===== config.mk =====
export PLATFORM = asap7
export DESIGN_NAME = lcd_receiver
export DESIGN_NICKNAME = d
export VERILOG_FILES = /design/src/rtl/lcd_receiver.sv
export SDC_FILE = /design/constraint.sdc
export NUM_CORES = 1
export LEC_CHECK = 0
export ABC_AREA = 0
export BUFFER_PORTS_ARGS = -buffer_cell BUFx4_ASAP7_75t_R
export CORE_ASPECT_RATIO = 1.4
export CORE_MARGIN = 0.5
export CORE_UTILIZATION = 25
export CORNER = BC
export CTS_CLUSTER_DIAMETER = 25
export CTS_CLUSTER_SIZE = 40
export DETAILED_ROUTE_END_ITERATION = 6
export MAX_ROUTING_LAYER = M5
export SKIP_CTS_REPAIR_TIMING = 1
export SYNTH_ARGS = -nofsm -noshare
export SYNTH_HDL_FRONTEND = slang
export SYNTH_SLANG_ARGS = --single-unit

===== constraint.sdc =====
# times in ps, capacitances in fF
create_clock -name clk -period 160 [get_ports clk]
set_clock_uncertainty 5 [all_clocks]
set_input_delay 16 -clock clk [delete_from_list [all_inputs] [get_ports clk]]
set_output_delay 16 -clock clk [all_outputs]
set_load 0.5 [all_outputs]

===== src/rtl/lcd_receiver.sv =====
// HD44780-style 4-bit bus receiver: tracks the 3,3,3,2 init handshake, reassembles nibble pairs into bytes.
// Optional E-timing monitor is built when LCD_RECEIVER_TIMING_CHECK_EN is defined.
module lcd_receiver #(
    parameter int T_SETUP_NS      = 40,
    parameter int T_PW_NS         = 230,
    parameter int T_NIBBLE_GAP_NS = 1000,
    parameter int T_BYTE_GAP_NS   = 40000
) (
    input  logic       clk,
    input  logic       rst,
    input  logic [7:0] period_clk_ns,
    input  logic       lcd_e,
    input  logic       lcd_rs,
    input  logic       lcd_rw,
    input  logic [3:0] lcd_nibble,
    input  logic       clr_err,
    output logic [7:0] data_out,
    output logic       rs_out,
    output logic       data_valid,
    output logic       init_done,
    output logic       timing_err,
    output logic       proto_err
);
    typedef enum logic [2:0] {S_INIT0, S_INIT1, S_INIT2, S_INIT3, S_HIGH, S_LOW} state_t;

    state_t     state_q, state_d;
    logic       e_q, rs_q, rw_seen_q, armed_q, hi_rs_q;
    logic       rw_seen_d, armed_d, hi_rs_d;
    logic [3:0] nib_q, hi_q, hi_d;
    logic [7:0] data_out_q, data_out_d;
    logic       rs_out_q, rs_out_d, data_valid_q, data_valid_d;
    logic       init_done_q, init_done_d, proto_err_q, proto_err_d;
    logic       rise, fall, acc_fall;

    always_comb begin
        rise      = lcd_e & ~e_q;
        fall      = ~lcd_e & e_q;
        // A read anywhere inside the pulse poisons the whole strobe.
        acc_fall  = fall & armed_q & ~rw_seen_q;
        rw_seen_d = rise ? lcd_rw : (lcd_e ? (rw_seen_q | lcd_rw) : rw_seen_q);
        armed_d   = armed_q | rise;

        state_d      = state_q;
        hi_d         = hi_q;
        hi_rs_d      = hi_rs_q;
        data_out_d   = data_out_q;
        rs_out_d     = rs_out_q;
        data_valid_d = 1'b0;
        init_done_d  = init_done_q;
        proto_err_d  = proto_err_q & ~clr_err;

        if (fall & armed_q & rw_seen_q)
            proto_err_d = 1'b1;

        if (acc_fall) begin
            case (state_q)
                S_INIT0: state_d = (nib_q == 4'h3) ? S_INIT1 : S_INIT0;
                S_INIT1: state_d = (nib_q == 4'h3) ? S_INIT2 : S_INIT0;
                S_INIT2: state_d = (nib_q == 4'h3) ? S_INIT3 : S_INIT0;
                S_INIT3: begin
                    if (nib_q == 4'h2) begin
                        state_d     = S_HIGH;
                        init_done_d = 1'b1;
                    end else if (nib_q == 4'h3) begin
                        state_d = S_INIT3;
                    end else begin
                        state_d = S_INIT0;
                    end
                end
                S_HIGH: begin
                    hi_d    = nib_q;
                    hi_rs_d = rs_q;
                    state_d = S_LOW;
                end
                S_LOW: begin
                    data_out_d   = {hi_q, nib_q};
                    rs_out_d     = hi_rs_q;
                    data_valid_d = 1'b1;
                    state_d      = S_HIGH;
                    if (rs_q != hi_rs_q)
                        proto_err_d = 1'b1;
                end
                default: state_d = S_INIT0;
            endcase
        end
    end

    always_ff @(posedge clk) begin
        if (rst) begin
            state_q      <= S_INIT0;
            e_q          <= 1'b0;
            rs_q         <= 1'b0;
            nib_q        <= 4'h0;
            rw_seen_q    <= 1'b0;
            armed_q      <= 1'b0;
            hi_q         <= 4'h0;
            hi_rs_q      <= 1'b0;
            data_out_q   <= 8'h00;
            rs_out_q     <= 1'b0;
            data_valid_q <= 1'b0;
            init_done_q  <= 1'b0;
            proto_err_q  <= 1'b0;
        end else begin
            state_q      <= state_d;
            e_q          <= lcd_e;
            rs_q         <= lcd_rs;
            nib_q        <= lcd_nibble;
            rw_seen_q    <= rw_seen_d;
            armed_q      <= armed_d;
            hi_q         <= hi_d;
            hi_rs_q      <= hi_rs_d;
            data_out_q   <= data_out_d;
            rs_out_q     <= rs_out_d;
            data_valid_q <= data_valid_d;
            init_done_q  <= init_done_d;
            proto_err_q  <= proto_err_d;
        end
    end

`ifdef LCD_RECEIVER_TIMING_CHECK_EN
    localparam logic [23:0] SETUP_LIM = 24'(T_SETUP_NS);
    localparam logic [23:0] PW_LIM    = 24'(T_PW_NS);
    localparam logic [23:0] NGAP_LIM  = 24'(T_NIBBLE_GAP_NS);
    localparam logic [23:0] BGAP_LIM  = 24'(T_BYTE_GAP_NS);

    logic [23:0] setup_cnt_q, setup_cnt_d, pulse_cnt_q, pulse_cnt_d, gap_cnt_q, gap_cnt_d;
    logic        fall_seen_q, fall_seen_d, timing_err_q, timing_err_d, timing_new;

    function automatic logic [23:0] sat_add(input logic [23:0] cnt, input logic [7:0] inc);
        logic [24:0] sum;
        sum = {1'b0, cnt} + {17'd0, inc};
        return sum[24] ? 24'hFFFFFF : sum[23:0];
    endfunction

    always_comb begin
        setup_cnt_d = ((lcd_nibble != nib_q) || (lcd_rs != rs_q)) ? 24'd0
                                                                  : sat_add(setup_cnt_q, period_clk_ns);
        pulse_cnt_d = rise ? 24'd0 : sat_add(pulse_cnt_q, period_clk_ns);
        gap_cnt_d   = acc_fall ? 24'd0 : sat_add(gap_cnt_q, period_clk_ns);
        fall_seen_d = fall_seen_q | acc_fall;

        // Gap limit depends on whether the next strobe opens a byte or completes one.
        timing_new = (rise & (setup_cnt_q < SETUP_LIM))
                   | (fall & armed_q & (pulse_cnt_q < PW_LIM))
                   | (rise & fall_seen_q & init_done_q &
                      (((state_q == S_LOW)  && (gap_cnt_q < NGAP_LIM)) ||
                       ((state_q == S_HIGH) && (gap_cnt_q < BGAP_LIM))));
        timing_err_d = (timing_err_q & ~clr_err) | timing_new;
    end

    always_ff @(posedge clk) begin
        if (rst) begin
            setup_cnt_q  <= 24'd0;
            pulse_cnt_q  <= 24'd0;
            gap_cnt_q    <= 24'd0;
            fall_seen_q  <= 1'b0;
            timing_err_q <= 1'b0;
        end else begin
            setup_cnt_q  <= setup_cnt_d;
            pulse_cnt_q  <= pulse_cnt_d;
            gap_cnt_q    <= gap_cnt_d;
            fall_seen_q  <= fall_seen_d;
            timing_err_q <= timing_err_d;
        end
    end

    assign timing_err = timing_err_q;
`else
    logic unused_timing_cfg;
    assign unused_timing_cfg = ^{period_clk_ns, 32'(T_SETUP_NS), 32'(T_PW_NS),
                                 32'(T_NIBBLE_GAP_NS), 32'(T_BYTE_GAP_NS)};
    assign timing_err = 1'b0;
`endif

    assign data_out   = data_out_q;
    assign rs_out     = rs_out_q;
    assign data_valid = data_valid_q;
    assign init_done  = init_done_q;
    assign proto_err  = proto_err_q;
endmodule


# Yosys cells after proc, flatten, opt, wreduce, memory -nomap -nowiden
# Cells that the tools add are included.
# totals
ff_bits	28
inputBits	18
latchBits	0
memories	0
out_inout_bits	13
mem_bits_rw	0
mem_bits_ro	0
word_cells	52
# classes
add_sub_neg	0
bitwise	13
multipliers	0
div	0
n_shift	0
n_reduce_logical	6
eq_ne	8
n_lt_le_gt_ge	0
muxes	12
# op_table
operator	count
3-bit case mux with 6 select lines	1
4-bit by 2-bit equality test with 1-bit output, second input constant	2
1-bit 2-to-1 mux	8
1-bit AND	6
3-bit by 2-bit equality test with 1-bit output, second input constant	2
3-bit equality test, second input constant	2
1-bit NOT	5
2-bit 2-to-1 mux	2
2-bit AND reduction	2
3-bit by 1-bit equality test with 1-bit output, second input constant	1
3-bit zero test	1
3-bit 2-to-1 mux	1
3-bit AND reduction	1
1-bit bitwise OR	2
2-bit nonzero test	1
2-bit OR reduction	1
1-bit != test	1

# Logic depth before layout (Yosys ltp)
# depth
word_depth	8
depth_mapped	6
depth_no_buf	4

# Worst setup path before layout
# OpenSTA, ideal clock, no wires.
# synth_timing
path_kind	flip-flop to flip-flop
start	register e_q
end	register data_out_q[0] (netlist: data_out[0])
required_ps	147.9
arrival_ps	154.3
path_buffers	1
period_less_slack_ps	166.4
path_slack_ps	-6.4
stages_incl_launch_ff	6
setup_ps	7.1
cell_sequence	DFFHQNx1 > OR3x2 > OR5x1 > BUFx6f > OA21x2 > OA21x2
# synth_via
elab_chain_cells	4
# synth_lines
item	line_no	rtl
start: declaration	27	logic e_q, rs_q, rw_seen_q, armed_q, hi_rs_q;
start signal: assignment	105	e_q <= lcd_e;
1-bit AND	37	fall = ~lcd_e & e_q;
1-bit AND (2 in a row)	39	acc_fall = fall & armed_q & ~rw_seen_q;
2-bit AND reduction (no line)	n/a	
end signal: assignment	112	data_out_q <= data_out_d;
end: declaration	30	logic [7:0] data_out_q, data_out_d;
# No other way between the ends.
# A chain may end at the register's enable or synchronous reset.

# Worst setup path after layout
# layout_timing
start	register e_q
end	register data_out_q[5] (netlist: data_out[5])
# Same word-level chain as after synthesis.

==> impl_metrics.py <==
metrics = {
    "outcome": {
        "status": "finished, violations left",
        "violations": "negative setup slack",
    },
    "power": {
        "p_leak_nw": 14.1,
        "p_per_area_mw_per_mm2": 19200,
        "vdd_drop_max_uv": 3760,
    },
    "route": {
        "dr.pass1.iters": 2,
        "via_per_inst": 4.71,
        "drtIter0Drc": 7,
        "drc_errors": 0,
        "routed_wl_um": 257,
        "vias": 1103,
        "drt-m2-wl_um": 96,
        "ant_nets": 0,
        "wl_m3_um": 135,
        "dr_wl_m4_um": 11,
        "wl_per_cell_um": 1.10,
    },
    "synthesis": {
        "ys_seq_elements": 28,
        "seq_area_frac_synth": 0.493,
        "syn_area_per_cell_um2": 0.138,
        "synth_area_leader_cell": "DFFHQNx1",
        "synth_top_area_frac": 0.493,
        "ys_types": 21,
        "synth_area_leaders": "DFFHQNx1 49%, AOI21x1 9.9%, AO21x1 6.3%",
        "syn_nets": 138,
        "syn_inst": 120,
        "ys_warn_count": 1,
        "syn_area_um2": 16.5,
    },
    "place": {
        "dpl_cell_area_um2": 21.3,
        "hpwl_um": 202,
        "portBuffers": 21,
        "place_inst": 217,
        "place_congestion": 0.490,
    },
    "timing": {
        "grt_setup_unrepaired": "true",
        "tightestPinTransition_ps": 70.7,
        "holdWs_ps": 3.58,
        "setup_slack_ps": -7.54,
        "fin_crit_ps": 168,
        "finalHoldViolCount": 0,
        "setup_viol": 11,
        "slew_headroom": 0.779,
        "period_share": 1.05,
        "fmax_mhz": 5970,
        "drv_slew": 0,
    },
    "clock_network": {
        "cts_tree": "built",
        "htreeDepth": 1,
        "cts_sinks": 28,
        "root_buffer": "BUFx2",
        "clk_latency_ps": 38,
        "cts_buffers": 3,
        "cts_buffer_depth": 2,
        "cts.clk_slew.worst_paths_ps": 35,
    },
    "critical_path": {
        "reg2reg_to": "data_out[5]$_SDFFE_PP0P_",
        "reg2reg_from": "e_q$_SDFF_PP0_",
        "critical_path_class": "reg -> reg",
        "crit_family": "simple AND/OR/NAND/NOR gates",
        "end_kind": "flip-flop",
        "worstPathMaxFanout": 5,
        "regToRegSetupSlack_ps": -8,
        "cp_slowest_cell": "DFFHQNx1",
        "cp.arrival_ps": 191,
        "max_stage_delay_ps": 51,
        "crit_chain": "OR3x2 > OR5x1 > BUFx6f > AOI21x1",
        "rr_worst_depth": 4,
        "cp_data_required_time_ps": 184,
        "path_buf_inv": 1,
        "start_kind": "flip-flop",
    },
    "final_layout": {
        "layout_commonest_cell": "DFFHQNx1",
        "nFillCells": 334,
        "nNetsFinal": 183,
        "final_cell_mix": "28 x DFFHQNx1, 21 x INVx1, 21 x BUFx4",
        "instances_no_fill": 234,
        "multi_input_area_um2": 6.85,
        "design_area_um2": 22.7,
        "final-seq-area_um2": 8.16,
        "drive_gt1_frac": 0.463,
        "area.growth.synth_to_final_pct": 37.2,
        "antennaDiodeCount": 0,
    },
    "die": {
        "initial_core_util": 0.257,
        "io_pins": 31,
        "core_um2": 64.3,
        "die_x_um": 7.88,
        "die_y_um": 10.6,
        "dieArea_um2": 83.7,
        "fp-row-count": 35,
    },
    "hold_path": {
        "hp-class": "in -> reg",
        "hold_depth": 4,
        "min_from": "clr_err",
        "hold_path_end": "proto_err$_SDFF_PP0_",
    },
    "global_route": {
        "overflow": 0,
        "grt_pass1_vias": 1060,
        "grt_max_degree": 16,
        "track_usage": 0.0537,
        "grt_pass1_wl_um": 425,
    },
    "flow_run": {
        "maxCapViolations": 0,
    },
}
==> through the flow <==
stage | util | power [W] | setup slack, ps | setup TNS, ps
2_1_floorplan | - | 0.000305 | -1.10 | -4.43
3_3_place_gp | 0.332 | 0.000318 | -3.85 | -24.2
3_5_place_dp | 0.332 | 0.000318 | -3.74 | -25.4
4_1_cts | 0.337 | 0.000430 | -8.39 | -51.3
5_1_grt | 0.353 | 0.000445 | -12.6 | -107
6_report | 0.353 | 0.000435 | -7.54 | -49.4
==> synthesized netlist by cell type, drive strengths merged <==
cell type,count
AO21,12
AOI21,14
OA211,3
OAI21,1
AND5,3
OR3,2
NOR3,1
AO22,1
OR4,3
BUF,7
INV,21
OR5,1
NAND2,4
DFFHQN,28
OAI22,1
TIELO,1
XOR2,1
OA21,8
AND2,8
==> power by group <==
part / total, W / switching [W] / internal [W] / leakage, nW
clock: 0.000121 / 0.0000799 / 0.0000409 / 0.217
combinational: 0.0000454 / 0.0000183 / 0.0000271 / 9.26
sequential: 0.000269 / 0.00000372 / 0.000266 / 4.58
==> tightest hold or removal path: cells and delay by family <==
kind	cells	cell delay [ps]
compound gates	2	19
buf+inv	2	26
==> registers in the layout (all words and copies together), names as in the netlist <==
register and cells:
armed_q 1, data_out 8, data_valid 1, e_q 1
hi_q 4, hi_rs_q 1, init_done 1, nib_q 4
proto_err 1, rs_out 1, rs_q 1, rw_seen_q 1
state_q 3
==> kinds of logic after synthesis <==
logic type | Yosys count | share of synthesized area
AO/OA/AOI/OAI | 40 | 0.256
buffers and inverters | 28 | 0.0952
AND/OR/NAND/NOR | 22 | 0.143
other | 1 | 0.00264
XOR/XNOR | 1 | 0.00969
flip-flops | 28 | 0.493
==> per-layer routing <==
metal	share of wire	track usage	up-vias
M1	-	-	483
M2	0.37	0.0744	565
M3	0.53	0.0935	38
M4	0.043	0.00675	17
M5	0.051	0.0239	0
M6	0	-	0
M7	0	-	-
==> worst max path at each step <==
stage | startpoint | endpoint | slack (ps) | depth (start not counted)
3_5_place_dp | e_q$_SDFF_PP0_ | data_out[5]$_SDFFE_PP0P_ | -4 | 4
5_1_grt | e_q$_SDFF_PP0_ | state_q[2]$_SDFFE_PP0P_ | -13 | 4
6_report | e_q$_SDFF_PP0_ | data_out[5]$_SDFFE_PP0P_ | -8 | 4
4_1_cts | e_q$_SDFF_PP0_ | init_done$_SDFFE_PP0P_ | -8 | 4
2_1_floorplan | e_q$_SDFF_PP0_ | init_done$_SDFFE_PP0P_ | -1 | 4
3_3_place_gp | e_q$_SDFF_PP0_ | data_out[5]$_SDFFE_PP0P_ | -4 | 4
==> layout make-up <==
type | count | area share
Timing Repair Buffer | 47 | 0.191
Sequential cell | 28 | 0.360
Tap cell | 70 | 0.0899
Tie cell | 1 | 0.00193
Clock buffer | 4 | 0.0148
Inverter | 21 | 0.0405
Multi-Input combinational cell | 63 | 0.302
Power figures use the tool's default switching activity.
